<file path="src/rtl/multiplier.sv">
// Iterative 64x64 -> 128-bit shift-add multiplier with stall-based handshake.
// Operands are reduced to magnitudes on accept, multiplied unsigned over a
// fixed 64 steps, and the sign is reapplied once on the final step.
module multiplier (
  input  logic          clk,
  input  logic          rst_n,
  input  logic          in_valid,
  input  logic          flush,
  input  logic [63:0]   a,
  input  logic [63:0]   b,
  input  logic          a_signed,
  input  logic          b_signed,
  output logic          stallreq,
  output logic          out_valid,
  output logic [63:0]   result_hi,
  output logic [63:0]   result_lo
);

  localparam int unsigned W  = 64;
  localparam int unsigned PW = 2 * W;
  localparam int unsigned CW = 6;

  localparam logic [1:0] ST_IDLE = 2'd0;
  localparam logic [1:0] ST_BUSY = 2'd1;
  localparam logic [1:0] ST_DONE = 2'd2;

  logic [1:0]    state;
  logic [1:0]    state_next;
  logic [CW-1:0] cnt;
  logic [PW-1:0] p;
  logic [W-1:0]  b_abs;
  logic          neg;

  logic          accept;
  logic          step;
  logic          last;
  logic [W-1:0]  a_mag;
  logic [W-1:0]  b_mag;
  logic [W:0]    sum;
  logic [PW-1:0] p_step;
  logic [PW-1:0] p_neg;

  assign accept = (state == ST_IDLE) & in_valid & ~flush;
  assign step   = (state == ST_BUSY) & ~flush;
  assign last   = step & (cnt == '0);

  // Magnitudes; 0x8000... negates to itself, which reads correctly as 2^63 unsigned
  assign a_mag = (a_signed & a[W-1]) ? (~a + W'(1)) : a;
  assign b_mag = (b_signed & b[W-1]) ? (~b + W'(1)) : b;

  // One shift-add step: conditional add into the high half, then shift right
  assign sum    = {1'b0, p[PW-1:W]} + (p[0] ? {1'b0, b_abs} : {(W+1){1'b0}});
  assign p_step = {sum, p[W-1:1]};
  assign p_neg  = ~p_step + PW'(1);

  // Stall while a request is being taken or the iteration is running
  assign stallreq = accept | (state == ST_BUSY);

  // State register
  always_ff @(posedge clk or negedge rst_n) begin
    if (!rst_n) begin
      state <= ST_IDLE;
    end else begin
      state <= state_next;
    end
  end

  // Next-state logic; flush overrides every transition
  always_comb begin
    state_next = state;
    case (state)
      ST_IDLE: if (accept) state_next = ST_BUSY;
      ST_BUSY: if (last)   state_next = ST_DONE;
      ST_DONE: state_next = ST_IDLE;
      default: state_next = ST_IDLE;
    endcase
    if (flush) state_next = ST_IDLE;
  end

  // Completion pulse, registered so it depends only on state
  always_ff @(posedge clk or negedge rst_n) begin
    if (!rst_n) begin
      out_valid <= 1'b0;
    end else begin
      out_valid <= (state_next == ST_DONE);
    end
  end

  // Operand latch, iteration datapath and result capture
  always_ff @(posedge clk or negedge rst_n) begin
    if (!rst_n) begin
      p         <= '0;
      b_abs     <= '0;
      neg       <= 1'b0;
      cnt       <= '0;
      result_hi <= '0;
      result_lo <= '0;
    end else if (accept) begin
      p     <= {{W{1'b0}}, a_mag};
      b_abs <= b_mag;
      neg   <= (a_signed & a[W-1]) ^ (b_signed & b[W-1]);
      cnt   <= CW'(W - 1);
    end else if (step) begin
      p   <= p_step;
      cnt <= cnt - CW'(1);
      if (last) begin
        {result_hi, result_lo} <= neg ? p_neg : p_step;
      end
    end
  end

endmodule

</file>
<file path="config.mk">
export PLATFORM = ihp-sg13g2
export DESIGN_NAME = multiplier
export DESIGN_NICKNAME = d
export VERILOG_FILES = /design/src/rtl/multiplier.sv
export SDC_FILE = /design/constraint.sdc
export NUM_CORES = 1
export LEC_CHECK = 0
export BUFFER_PORTS_ARGS = -buffer_cell sg13g2_buf_4
export CELL_PAD_IN_SITES_DETAIL_PLACEMENT = 1
export CELL_PAD_IN_SITES_GLOBAL_PLACEMENT = 2
export CORE_MARGIN = 22
export CORE_UTILIZATION = 41
export DETAILED_ROUTE_END_ITERATION = 10
export GPL_ROUTABILITY_DRIVEN = 0
export PLACE_DENSITY_LB_ADDON = 0.1
export SLEW_MARGIN = 20
export SYNTH_ARGS = -nofsm -noshare
export SYNTH_HDL_FRONTEND = slang
export SYNTH_SLANG_ARGS = --single-unit
export TNS_END_PERCENT = 5
</file>
<file path="constraint.sdc">
create_clock -name clk -period 8.4 [get_ports clk]
set_input_delay 0 -clock clk [delete_from_list [all_inputs] [get_ports clk]]
set_output_delay 0 -clock clk [all_outputs]
set_load 0.05 [all_outputs]
</file>
==> reports/metrics.csv, run 1 <==
metric,value,unit
status,finished clean,
"Avg Cell Area, Syn",12.9,µm²
DR vias/cell,6.47,
drt wl/cell,32.2,µm
worst r2r src,p[0]$_DFFE_PN0P_,
PD cells,110,nW/µm²
Post-CTS Setup Bufs,0,
post-synthesis simple-gate area fraction,26.1,%
FMAX,200,MHz
library cells used by synthesis,31,
die area,149000,µm²
post-CTS sizing,0,
largest family of logic cells by synthesized area,simple AND/OR/NAND/NOR gates,
Leakage,3740,nW
YS warnings,1,
post-layout min period,5000,ps
"Clk Latency, worst-skew pair",300,ps
initial core utilization,41.3,%
CP Data Arrival Time,5170,ps
RSZ-0062 raised after global routing,no,
xor-xnor portion of the synthesized cell area,11.2,%
#FFs+latches synth,329,
Reg2Reg Depth,28,
largest net degree at the start of global routing,9,
Crit Path Class,reg -> reg,
WL final,131,mm
cell mode on critical path,buf_1,
drt drc,0,
post-route antenna net violation count,0,
Hold Crit Start,flush,
worst slew pin tran,867,ps
CTS Hold Bufs,151,
Fin Setup TNS,0,ps
Metal3 WL,56.9,mm
Top Ports,264,
Final setup viols,0,
Die H,386,µm
antenna violations before repair,0,
Clock H-tree levels,3,
Final Net Count,4197,
first-pass GRT wire length,199,mm
number of global-route vias before repair,27606,
n_taps,0,
FP Rows,90,
Synthesized Nets,3849,
Tcrit/Tclk final,59.5,%
post-place setup slack,3450,ps
"leading cell type in the layout, fill and taps excluded",nand2_1,
GR Util All Layers,11.2,%
Post-Synthesis Cell Area,48000,µm²
max-fanout violation count,0,
Peak supply drop,3.48,mV
# clock sinks,329,
Worst-path clk slew,30,ps
Overall Power,6.13,mW
startpoint types,register,
Iter 0 DRT Violations,1290,
antenna cell count,0,
total core area,116000,µm²
most frequent cells in the layout,"nand2_1, o21ai_1, buf_1",
CTS Root Cell,buf_16,
Critical Path Slowest Stage Cell,o21ai_1,
drt pass-1 iters,5,
R2R Path End,result_hi[63]$_DFFE_PN0P_,
Die W,386,µm
final hold violation count,0,
CTS tree,built,
Worst setup EP type,register,
via count,26321,
R2R Setup Slk,3400,ps
post-route Metal2 wirelength,70.9,mm
Metal4 wire len,3.10,mm
"Slew Viols, Final",0,
CTS buffer count,51,
worst clock skew,11.1,ps
grt ovf,0,
Layout area overhead,16.3,%
Setup WS post-layout,3400,ps
post-synthesis sequential area ratio,33.5,%
Port Buf Inserts,263,
Hold WC Path Type,in -> reg,
Worst Hold Depth,4,
critical path peak fanout,8,
max_slew headroom,65.4,%
mux cell area share after synthesis,2.42,%
Synth Instances,3715,
DP HPWL,106,mm
layout cell share with drive strength beyond 1,8.13,%
post-synthesis compound-gate area fraction,17.4,%
CTS max path bufs,3,
Hold Path End,p[87]$_DFFE_PN0P_,
crit-path max cell delay,350,ps
Worst EP required,8570,ps
total of max-cap violations,0,
[where the power goes]
group | switching, mW | internal, mW
logic | 1.16 | 0.761
clock network | 0.528 | 1.00
registers | 0.228 | 2.45
total | 1.91 | 4.21
[per-stage QoR]
| stage | cell area [µm²] | hold slack (ps) | util [%] | cells |
|---|---|---|---|---|
| finish | 55900 | 129 | 48.0 | 4069 |
| global placement | 50800 | 216 | 43.6 | 3859 |
| detailed placement | 50800 | 217 | 43.6 | 3859 |
| floorplan | 48000 | 97.0 | - | 3715 |
| CTS | 55900 | 92.1 | 48.0 | 4069 |
| global route | 55900 | 117 | 48.0 | 4069 |
[state kept, by name, indices dropped and copies added, names as in the netlist]
register   flops
out_valid      1
state          1
b_abs         64
result_lo     64
result_hi     64
p            128
cnt            6
neg            1
[area by class of cell]
cell class                 count  area, µm²
clock buffer                  58       2630
clock inverter                 1       5.44
fill                        8230      60500
inverter                     158        860
multi-input combinational   2755      27400
sequential                   329      16100
timing repair buffer         768       8850
[how the worst max path moves through the flow]
stage,cells after the start,to,startpoint
3_5_place_dp,18,result_hi[63]$_DFFE_PN0P_,p[1]$_DFFE_PN0P_
4_1_cts,18,result_hi[63]$_DFFE_PN0P_,p[1]$_DFFE_PN0P_
5_1_grt,18,result_hi[63]$_DFFE_PN0P_,p[1]$_DFFE_PN0P_
2_1_floorplan,28,result_hi[63]$_DFFE_PN0P_,p[2]$_DFFE_PN0P_
6_report,28,result_hi[63]$_DFFE_PN0P_,p[0]$_DFFE_PN0P_
3_3_place_gp,18,result_hi[63]$_DFFE_PN0P_,p[1]$_DFFE_PN0P_
[metal layers]
layer / part of all wire, % / track usage [%] / vias to the layer above
Metal1: - / - / 13271
Metal2: 54 / 28.0 / 12553
Metal3: 43 / 17.6 / 495
Metal4: 2.4 / 0.170 / 2
Metal5: 0.0061 / 0 / -
[cell usage after synthesis, drive strengths merged]
cell type | instances | area share (%)
a21o | 37 | 0.98
a21oi | 158 | 3.0
a221oi | 27 | 0.82
a22oi | 94 | 2.1
and2 | 75 | 1.4
and3 | 24 | 0.63
and4 | 23 | 0.69
buf | 473 | 7.6
dfrbpq | 329 | 34
inv | 158 | 1.8
mux2 | 64 | 2.4
nand2 | 555 | 8.4
nand2b | 60 | 1.1
nand3 | 124 | 2.3
nand3b | 21 | 0.56
nand4 | 42 | 0.95
nor2 | 196 | 3.0
nor2b | 94 | 1.8
nor3 | 83 | 1.6
nor4 | 44 | 1.2
o21ai | 554 | 10
or2 | 62 | 1.2
or3 | 32 | 0.85
or4 | 14 | 0.42
xnor2 | 207 | 6.3
xor2 | 165 | 5.0
[critical path, delay by kind of cell, from the launching register on]
kind	cells	cell delay [ps]
buffers and inverters	13	2320
AND/OR/NAND/NOR	8	1210
XOR/XNOR	1	120
flip-flops	1	250
AO/OA/AOI/OAI	6	970
[cell families (layout without fill, tap and decap cells)]
group           after synthesis  after routing
simple gates               1449           1449
compound gates              870            870
buf+inv                     631            985
xor+xnor                    372            372
flops                       329            329
mux                          64             64
Note: power is estimated with default switching activity, not from simulation.
==> inputs of run 2 (changes only) <==
--- a/config.mk
+++ b/config.mk
@@ -9,7 +9,7 @@
 export CELL_PAD_IN_SITES_DETAIL_PLACEMENT = 1
 export CELL_PAD_IN_SITES_GLOBAL_PLACEMENT = 2
 export CORE_MARGIN = 22
-export CORE_UTILIZATION = 41
+export CORE_UTILIZATION = 35
 export DETAILED_ROUTE_END_ITERATION = 10
 export GPL_ROUTABILITY_DRIVEN = 0
 export PLACE_DENSITY_LB_ADDON = 0.1
==> constraint.sdc (replaced) <==
create_clock -name clk -period 4.2 [get_ports clk]
set_input_delay 0 -clock clk [delete_from_list [all_inputs] [get_ports clk]]
set_output_delay 0 -clock clk [all_outputs]
set_load 0.05 [all_outputs]
==> run 2 against run 1 <==
  * Sequential share of layout area fell by 0.49 points
  * Clock skew up 5.8 ps
  * Count of clock-buffer cells in the layout stayed put
  * Total power rose by 100%
  * Sequential power up 100%
  * Highest routed layer unchanged
==> reports/metrics.csv, run 2 (same netlist as run 1, synthesis figures left out) <==
metric,value,unit,change
Comb power frac,32.0,%,was 31.3%
first-pass GRT wire length,205,mm,was 199 mm
CTS buffer count,51,,unchanged
Clk pwr share,24.9,%,was 25.0%
switching pwr,3.90,mW,was 1.91 mW
RSZ-0062 raised after global routing,yes,,was no
GR Util All Layers,10.1,%,was 11.2%
Power Internal,8.51,mW,was 4.21 mW
worst slew pin tran,632,ps,was 867 ps
# clock sinks,329,,unchanged
max reg flops,128,,unchanged
largest reg by FF count,p,,unchanged
critical path peak fanout,5,,was 8
crit-path max cell delay,440,ps,was 350 ps
"Largest delay share family, worst path",simple AND/OR/NAND/NOR gates,,was buffers and inverters
Die W,415,µm,was 386 µm
PD cells,218,nW/µm²,was 110 nW/µm²
FMAX,253,MHz,
post-route antenna net violation count,0,,unchanged
Worst setup EP type,register,,unchanged
"leading cell type in the layout, fill and taps excluded",nand2_1,,unchanged
drt wl/cell,32.4,µm,was 32.2 µm
CTS tree,built,,unchanged
startpoint types,input port,,was register
WL final,136,mm,was 131 mm
Critical Path Slowest Stage Cell,dlygate4sd3_1,,was o21ai_1
crit path launch,a[0],,was p[0]$_DFFE_PN0P_
drt pass-1 iters,4,,was 5
cell breakdown of the critical path,"dlygate4sd3_1, buf_4, nor4_1, buf_2, and4_1, and4_1, and4_1, and4_2, and4_2, nand4_1, buf_4, nor4_1, nor2b_1, nor2b_1, nand2b_1, nor2_1, nand2b_2, nor4_2, nand2b_1, or2_1, o21ai_1, nand3_1, dlygate4sd3_1, o21ai_1",,
grt ovf,0,,unchanged
CTS max path bufs,3,,unchanged
Hold Crit Start,a[1],,was flush
Leakage,4880,nW,was 3740 nW
drt drc,0,,unchanged
Placement Cell Area,51600,µm²,was 50800 µm²
Inst Count DP,3957,,was 3859
final hold violation count,0,,unchanged
total core area,136000,µm²,was 116000 µm²
via count,26482,,was 26321
Top Ports,264,,unchanged
"Slew Viols, Final",0,,unchanged
Final Cell Area,56900,µm²,was 55900 µm²
Metal4 wire len,3.06,mm,was 3.10 mm
Tcrit/Tclk final,94.2,%,
Iter 0 DRT Violations,1297,,was 1290
CTS Root Cell,buf_16,,unchanged
"Clk Latency, worst-skew pair",300,ps,about the same
most frequent cells in the layout,"nand2_1, o21ai_1, buf_1",,unchanged
initial core utilization,35.4,%,was 41.3%
n_taps,0,,unchanged
cell mode on critical path,and4_1,,was buf_1
FP Rows,97,,was 90
worst r2r src,p[0]$_DFFE_PN0P_,,unchanged
total of max-cap violations,0,,unchanged
antenna cell count,0,,unchanged
Port Buf Inserts,263,,unchanged
max_slew headroom,74.8,%,was 65.4%
number of global-route vias before repair,28117,,was 27606
Hold WC Path Type,in -> reg,,unchanged
Metal3 WL,61.4,mm,was 56.9 mm
Post-Layout Cell Count,4182,,was 4069
Crit Path Class,in -> reg,,was reg -> reg
Final setup viols,0,,unchanged
WP buf/inv,5,,was 13
largest net degree at the start of global routing,9,,unchanged
post-route Metal2 wirelength,71.1,mm,was 70.9 mm
layout cell share with drive strength beyond 1,8.85,%,was 8.13%
worst clock skew,16.9,ps,was 11.1 ps
DR vias/cell,6.33,,was 6.47
Layout area overhead,18.3,%,was 16.3%
CP Data Arrival Time,4110,ps,was 5170 ps
Clock H-tree levels,3,,unchanged
status,finished clean,,unchanged
post-layout min period,3950,ps,
utilization after layout,41.9,%,was 48.0%
Die H,415,µm,was 386 µm
Reg power frac,43.1,%,was 43.7%
max-fanout violation count,0,,unchanged
DP HPWL,111,mm,was 106 mm
antenna violations before repair,0,,unchanged
Overall Power,12.4,mW,was 6.13 mW
die area,172000,µm²,was 149000 µm²
Worst-path clk slew,30,ps,about the same
Sw Ratio,31.4,%,was 31.2%
Peak supply drop,5.55,mV,was 3.48 mV
Final Net Count,4310,,was 4197
Worst EP required,4350,ps,was 8570 ps
## run 2: changes by cell type in the layout (fill, tap and decap cells not counted), sizes merged
| cell | change |
|---|---|
| buf | +115 |
| dlygate4sd3 | -2 |
## run 2: worst paths after layout
check / to / slack [ps] / depth (start not counted)
min reg2reg: p[91]$_DFFE_PN0P_ / 280 / 2
max reg2reg: result_hi[63]$_DFFE_PN0P_ / 300 / 24
min: p[1]$_DFFE_PN0P_ / 50 / 3
min in group asynchronous: result_hi[2]$_DFFE_PN0P_ / 410 / 3
max: p[63]$_DFFE_PN0P_ / 250 / 24
max in group asynchronous: result_hi[39]$_DFFE_PN0P_ / 2780 / 6
## run 2: per-layer routing
metal | up-vias | part of all wire [%] | global-route usage, %
Metal2 | 12581 | 52 | 24.4
Metal4 | 4 | 2.3 | 0.176
Metal1 | 13490 | - | -
Metal3 | 407 | 45 | 16.6
Metal5 | - | 0.024 | 0
## run 2: tightest hold or removal path: cells and delay by family
| kind | cells | cell delay [ps] |
|---|---|---|
| xor gates and xnor gates | 1 | 130 |
| AOI/OAI and AO/OA | 1 | 90 |
| buffers and inverters | 1 | 70 |
## run 2: timing repair
action / CTS / global route
hold buffers: 149 / 0
hold endpoints to repair: 128 / 0
setup buffers: 0 / 17
resized for setup: 0 / 13
endpoints found under the setup margin: 0 / 19
## run 2: layout make-up
type,count,area [µm²]
Clock buffer,58,2630
Sequential cell,329,16100
Fill cell,9833,78800
Inverter,158,860
Clock inverter,1,5.44
Timing Repair Buffer,881,9780
Multi-Input combinational cell,2755,27500
## run 2: power by group through the flow
stage          combinational [mW]  sequential, mW  clock, mW
2_1_floorplan                3.04            4.99          0
3_3_place_gp                 3.79            5.37          0
3_5_place_dp                 3.85            5.39          0
4_1_cts                      3.98            5.36       3.12
5_1_grt                      4.41            5.43       3.24
6_report                     3.97            5.36       3.09
## run 2: metrics by stage
stage | setup slack, ps | hold WS (ps) | setup TNS (ps)
finish | 245 | 53.6 | 0
global route | -96.0 | 28.5 | -195
CTS | 38.3 | 12.6 | 0
detailed placement | 67.2 | 194 | 0
global placement | 133 | 193 | 0
floorplan | 770 | 97.0 | 0
==> inputs of run 3 (changes only) <==
--- a/config.mk
+++ b/config.mk
@@ -5,11 +5,12 @@
 export SDC_FILE = /design/constraint.sdc
 export NUM_CORES = 1
 export LEC_CHECK = 0
+export ABC_AREA = 1
 export BUFFER_PORTS_ARGS = -buffer_cell sg13g2_buf_4
 export CELL_PAD_IN_SITES_DETAIL_PLACEMENT = 1
 export CELL_PAD_IN_SITES_GLOBAL_PLACEMENT = 2
 export CORE_MARGIN = 22
-export CORE_UTILIZATION = 35
+export CORE_UTILIZATION = 37
 export DETAILED_ROUTE_END_ITERATION = 10
 export GPL_ROUTABILITY_DRIVEN = 0
 export PLACE_DENSITY_LB_ADDON = 0.1
==> constraint.sdc (replaced) <==
create_clock -name clk -period 4.4 [get_ports clk]
set_input_delay 0 -clock clk [delete_from_list [all_inputs] [get_ports clk]]
set_output_delay 0 -clock clk [all_outputs]
set_load 0.05 [all_outputs]
==> run 3 against run 2 <==
  * Clock skew shrank 6.7 ps
  * Sequential power is 7.8% lower
  * Count of clock-buffer cells in the layout stayed put
  * Highest routed layer is now Metal4
  * Cell area decreased by 14%
  * Combinational power decreased by 21%
  * Routed wire length decreased by 20%
==> reports/metrics.csv, run 3 <==
metric,value,unit,change
Placement Cell Area,44300,µm²,was 51600 µm²
Worst Hold Depth,3,,unchanged
crit-path max cell delay,400,ps,was 440 ps
FMAX,244,MHz,
GR Util All Layers,10.1,%,about the same
Synth Instances,3082,,was 3715
Sw Ratio,29.4,%,was 31.4%
Leakage,3550,nW,was 4880 nW
R2R Setup Slk,390,ps,was 300 ps
Inst Count DP,3449,,was 3957
Final Net Count,3774,,was 4310
utilization after layout,46.0,%,was 41.9%
Worst-path clk slew,30,ps,about the same
status,finished clean,,unchanged
Most used DFF post-synth,dfrbpq_1,,unchanged
Tcrit/Tclk final,93.0,%,
largest reg by FF count,p,,unchanged
die area,139000,µm²,was 172000 µm²
Die H,372,µm,was 415 µm
most numerous cell in the Yosys netlist,nor2_1,,was nand2_1
total of max-cap violations,0,,unchanged
post-place setup slack,-11.3,ps,was 67.2 ps
Reg power frac,45.1,%,was 43.1%
Peak supply drop,3.98,mV,was 5.55 mV
total core area,107000,µm²,was 136000 µm²
Overall Power,11.0,mW,was 12.4 mW
PD cells,223,nW/µm²,was 218 nW/µm²
worst slew pin tran,580,ps,was 632 ps
post-route antenna net violation count,0,,unchanged
Hold Crit Start,b[27],,was a[1]
antenna violations before repair,0,,unchanged
worst r2r src,p[2]$_DFFE_PN0P_,,was p[0]$_DFFE_PN0P_
YS warnings,1,,unchanged
Post-Synthesis Cell Area,39900,µm²,was 48000 µm²
largest area contributor in the netlist,dfrbpq_1,,unchanged
DR vias/cell,5.92,,was 6.33
Synthesized Nets,3216,,was 3849
Comb power frac,28.5,%,was 32.0%
via count,21567,,was 26482
Final Cell Area,49100,µm²,was 56900 µm²
most frequent cells in the layout,"nor2_1, inv_1, nand2_1",,"was nand2_1, o21ai_1, buf_1"
first-pass GRT wire length,166,mm,was 205 mm
WL final,108,mm,was 136 mm
ranking of synthesized cells by area,"dfrbpq_1, xnor2_1, a21oi_1, nor2_1, o21ai_1",,"was dfrbpq_1, o21ai_1, nand2_1, xnor2_1, buf_1"
cell mode on critical path,nor2_2,,was and4_1
# clock sinks,329,,unchanged
post-synthesis sequential area ratio,40.4,%,was 33.5%
grt ovf,0,,unchanged
R2R Path End,result_hi[61]$_DFFE_PN0P_,,was result_hi[63]$_DFFE_PN0P_
Power Internal,7.73,mW,was 8.51 mW
post-layout min period,4090,ps,
largest net degree at the start of global routing,9,,unchanged
#FFs+latches synth,329,,unchanged
drt drc,0,,unchanged
WP buf/inv,4,,was 5
CP Data Arrival Time,4250,ps,was 4110 ps
layout cell share with drive strength beyond 1,10.9,%,was 8.85%
Die W,372,µm,was 415 µm
Final setup viols,0,,unchanged
drt wl/cell,29.7,µm,was 32.4 µm
Critical Path Slowest Stage Cell,dlygate4sd3_1,,unchanged
Crit Path Class,in -> reg,,unchanged
CTS Root Cell,buf_16,,unchanged
Layout area overhead,23.0,%,was 18.3%
Post-Layout Cell Count,3646,,was 4182
Hold WC Path Type,in -> reg,,unchanged
top cell type's share of synthesized area,40.4,%,was 33.5%
max_slew headroom,76.9,%,was 74.8%
Setup WS post-layout,309,ps,was 245 ps
antenna cell count,0,,unchanged
"Slew Viols, Final",0,,unchanged
"Avg Cell Area, Syn",12.9,µm²,about the same
initial core utilization,37.4,%,was 35.4%
Iter 0 DRT Violations,704,,was 1297
Worst setup EP type,register,,unchanged
"Largest delay share family, worst path",simple AND/OR/NAND/NOR gates,,unchanged
Clock H-tree levels,3,,unchanged
CTS buffer count,51,,unchanged
FP Rows,86,,was 97
critical path peak fanout,5,,unchanged
Crit. path cell count,36,,was 24
Clk pwr share,26.5,%,was 24.9%
worst clock skew,10.2,ps,was 16.9 ps
max reg flops,128,,unchanged
final hold violation count,0,,unchanged
Fin Setup TNS,0,ps,unchanged
number of global-route vias before repair,23482,,was 28117
Worst EP required,4560,ps,was 4350 ps
startpoint types,input port,,unchanged
"leading cell type in the layout, fill and taps excluded",nor2_1,,was nand2_1
Reg2Reg Depth,36,,was 24
CTS tree,built,,unchanged
WHS,21.5,ps,was 53.6 ps
DP HPWL,89.4,mm,was 111 mm
Hold Path End,b_abs[27]$_DFFE_PN0P_,,was p[1]$_DFFE_PN0P_
library cells used by synthesis,37,,was 31
drt pass-1 iters,4,,unchanged
n_taps,0,,unchanged
Top Ports,264,,unchanged
Post-synth top cells,"nor2_1, inv_1, nand2_1",,"was nand2_1, o21ai_1, buf_1"
CTS max path bufs,3,,unchanged
Port Buf Inserts,263,,unchanged
"Clk Latency, worst-skew pair",290,ps,was 300 ps
RSZ-0062 raised after global routing,yes,,unchanged
switching pwr,3.22,mW,was 3.90 mW
max-fanout violation count,0,,unchanged
[run 3: cell count changes after synthesis, moves of 63 or more]
cell / previous run / this run
xor2_1: 165 / 45
nor2_1: 196 / 449
mux2_1: 64 / 1
o21ai_1: 554 / 341
buf_1: 410 / 134
a22oi_1: 94 / 9
a21oi_1: 158 / 367
inv_1: 158 / 408
nand2_1: 555 / 375
nor2b_1: 94 / 31
[run 3: worst max-delay path by stage]
stage                     slack, ps              from                         to
after floorplan                1160  p[1]$_DFFE_PN0P_  result_hi[61]$_DFFE_PN0P_
after global placement           80              b[0]      b_abs[63]$_DFFE_PN0P_
after detailed placement        -10              b[0]      b_abs[63]$_DFFE_PN0P_
after CTS                        30              a[0]          p[63]$_DFFE_PN0P_
after global routing            -90  p[2]$_DFFE_PN0P_  result_hi[63]$_DFFE_PN0P_
final                           310              a[0]          p[63]$_DFFE_PN0P_
[run 3: layout make-up]
type	count	area, µm²
multi-input cells	2190	20300
flip-flops and latches	329	16100
inverters	413	2280
clock inverters	1	5.44
repair buffers	655	7710
clock buffers	58	2630
fillers	7668	57500
[run 3: timing repair]
item,CTS,global route
setup buffers,0,28
gates resized for setup,0,12
endpoints found under the setup margin,0,34
hold buffers,110,0
hold endpoints to repair,102,0
[run 3: tightest hold or removal path, stage by stage]
cell     delay (ps)
buf_4            70
xor2_1          110
a21oi_1          70
[run 3: power groups by stage]
| stage | registers, mW | logic [mW] | clock network (mW) |
|---|---|---|---|
| final | 4.94 | 3.12 | 2.90 |
| after global routing | 4.98 | 3.52 | 3.03 |
| after CTS | 4.94 | 3.13 | 2.92 |
| after detailed placement | 4.97 | 3.05 | 0 |
| after global placement | 4.96 | 3.00 | 0 |
| after floorplan | 4.88 | 2.14 | 0 |
[run 3: layer usage]
| layer | share of wire (%) | up-vias | routed length (µm) | track usage (%) |
|---|---|---|---|---|
| Metal1 | - | 11256 | - | - |
| Metal4 | 1.1 | 0 | 1230 | 0.116 |
| Metal5 | 0 | - | 0 | 0 |
| Metal3 | 47 | 194 | 50900 | 17.2 |
| Metal2 | 52 | 10117 | 56300 | 23.8 |
[run 3: kinds of logic after synthesis]
logic type      Yosys count  synth area share, %
simple gates           1167                 23.4
compound gates          741                 17.2
buf+inv                 563                 8.75
flops                   329                 40.4
xor+xnor                281                 10.2
mux                       1               0.0455
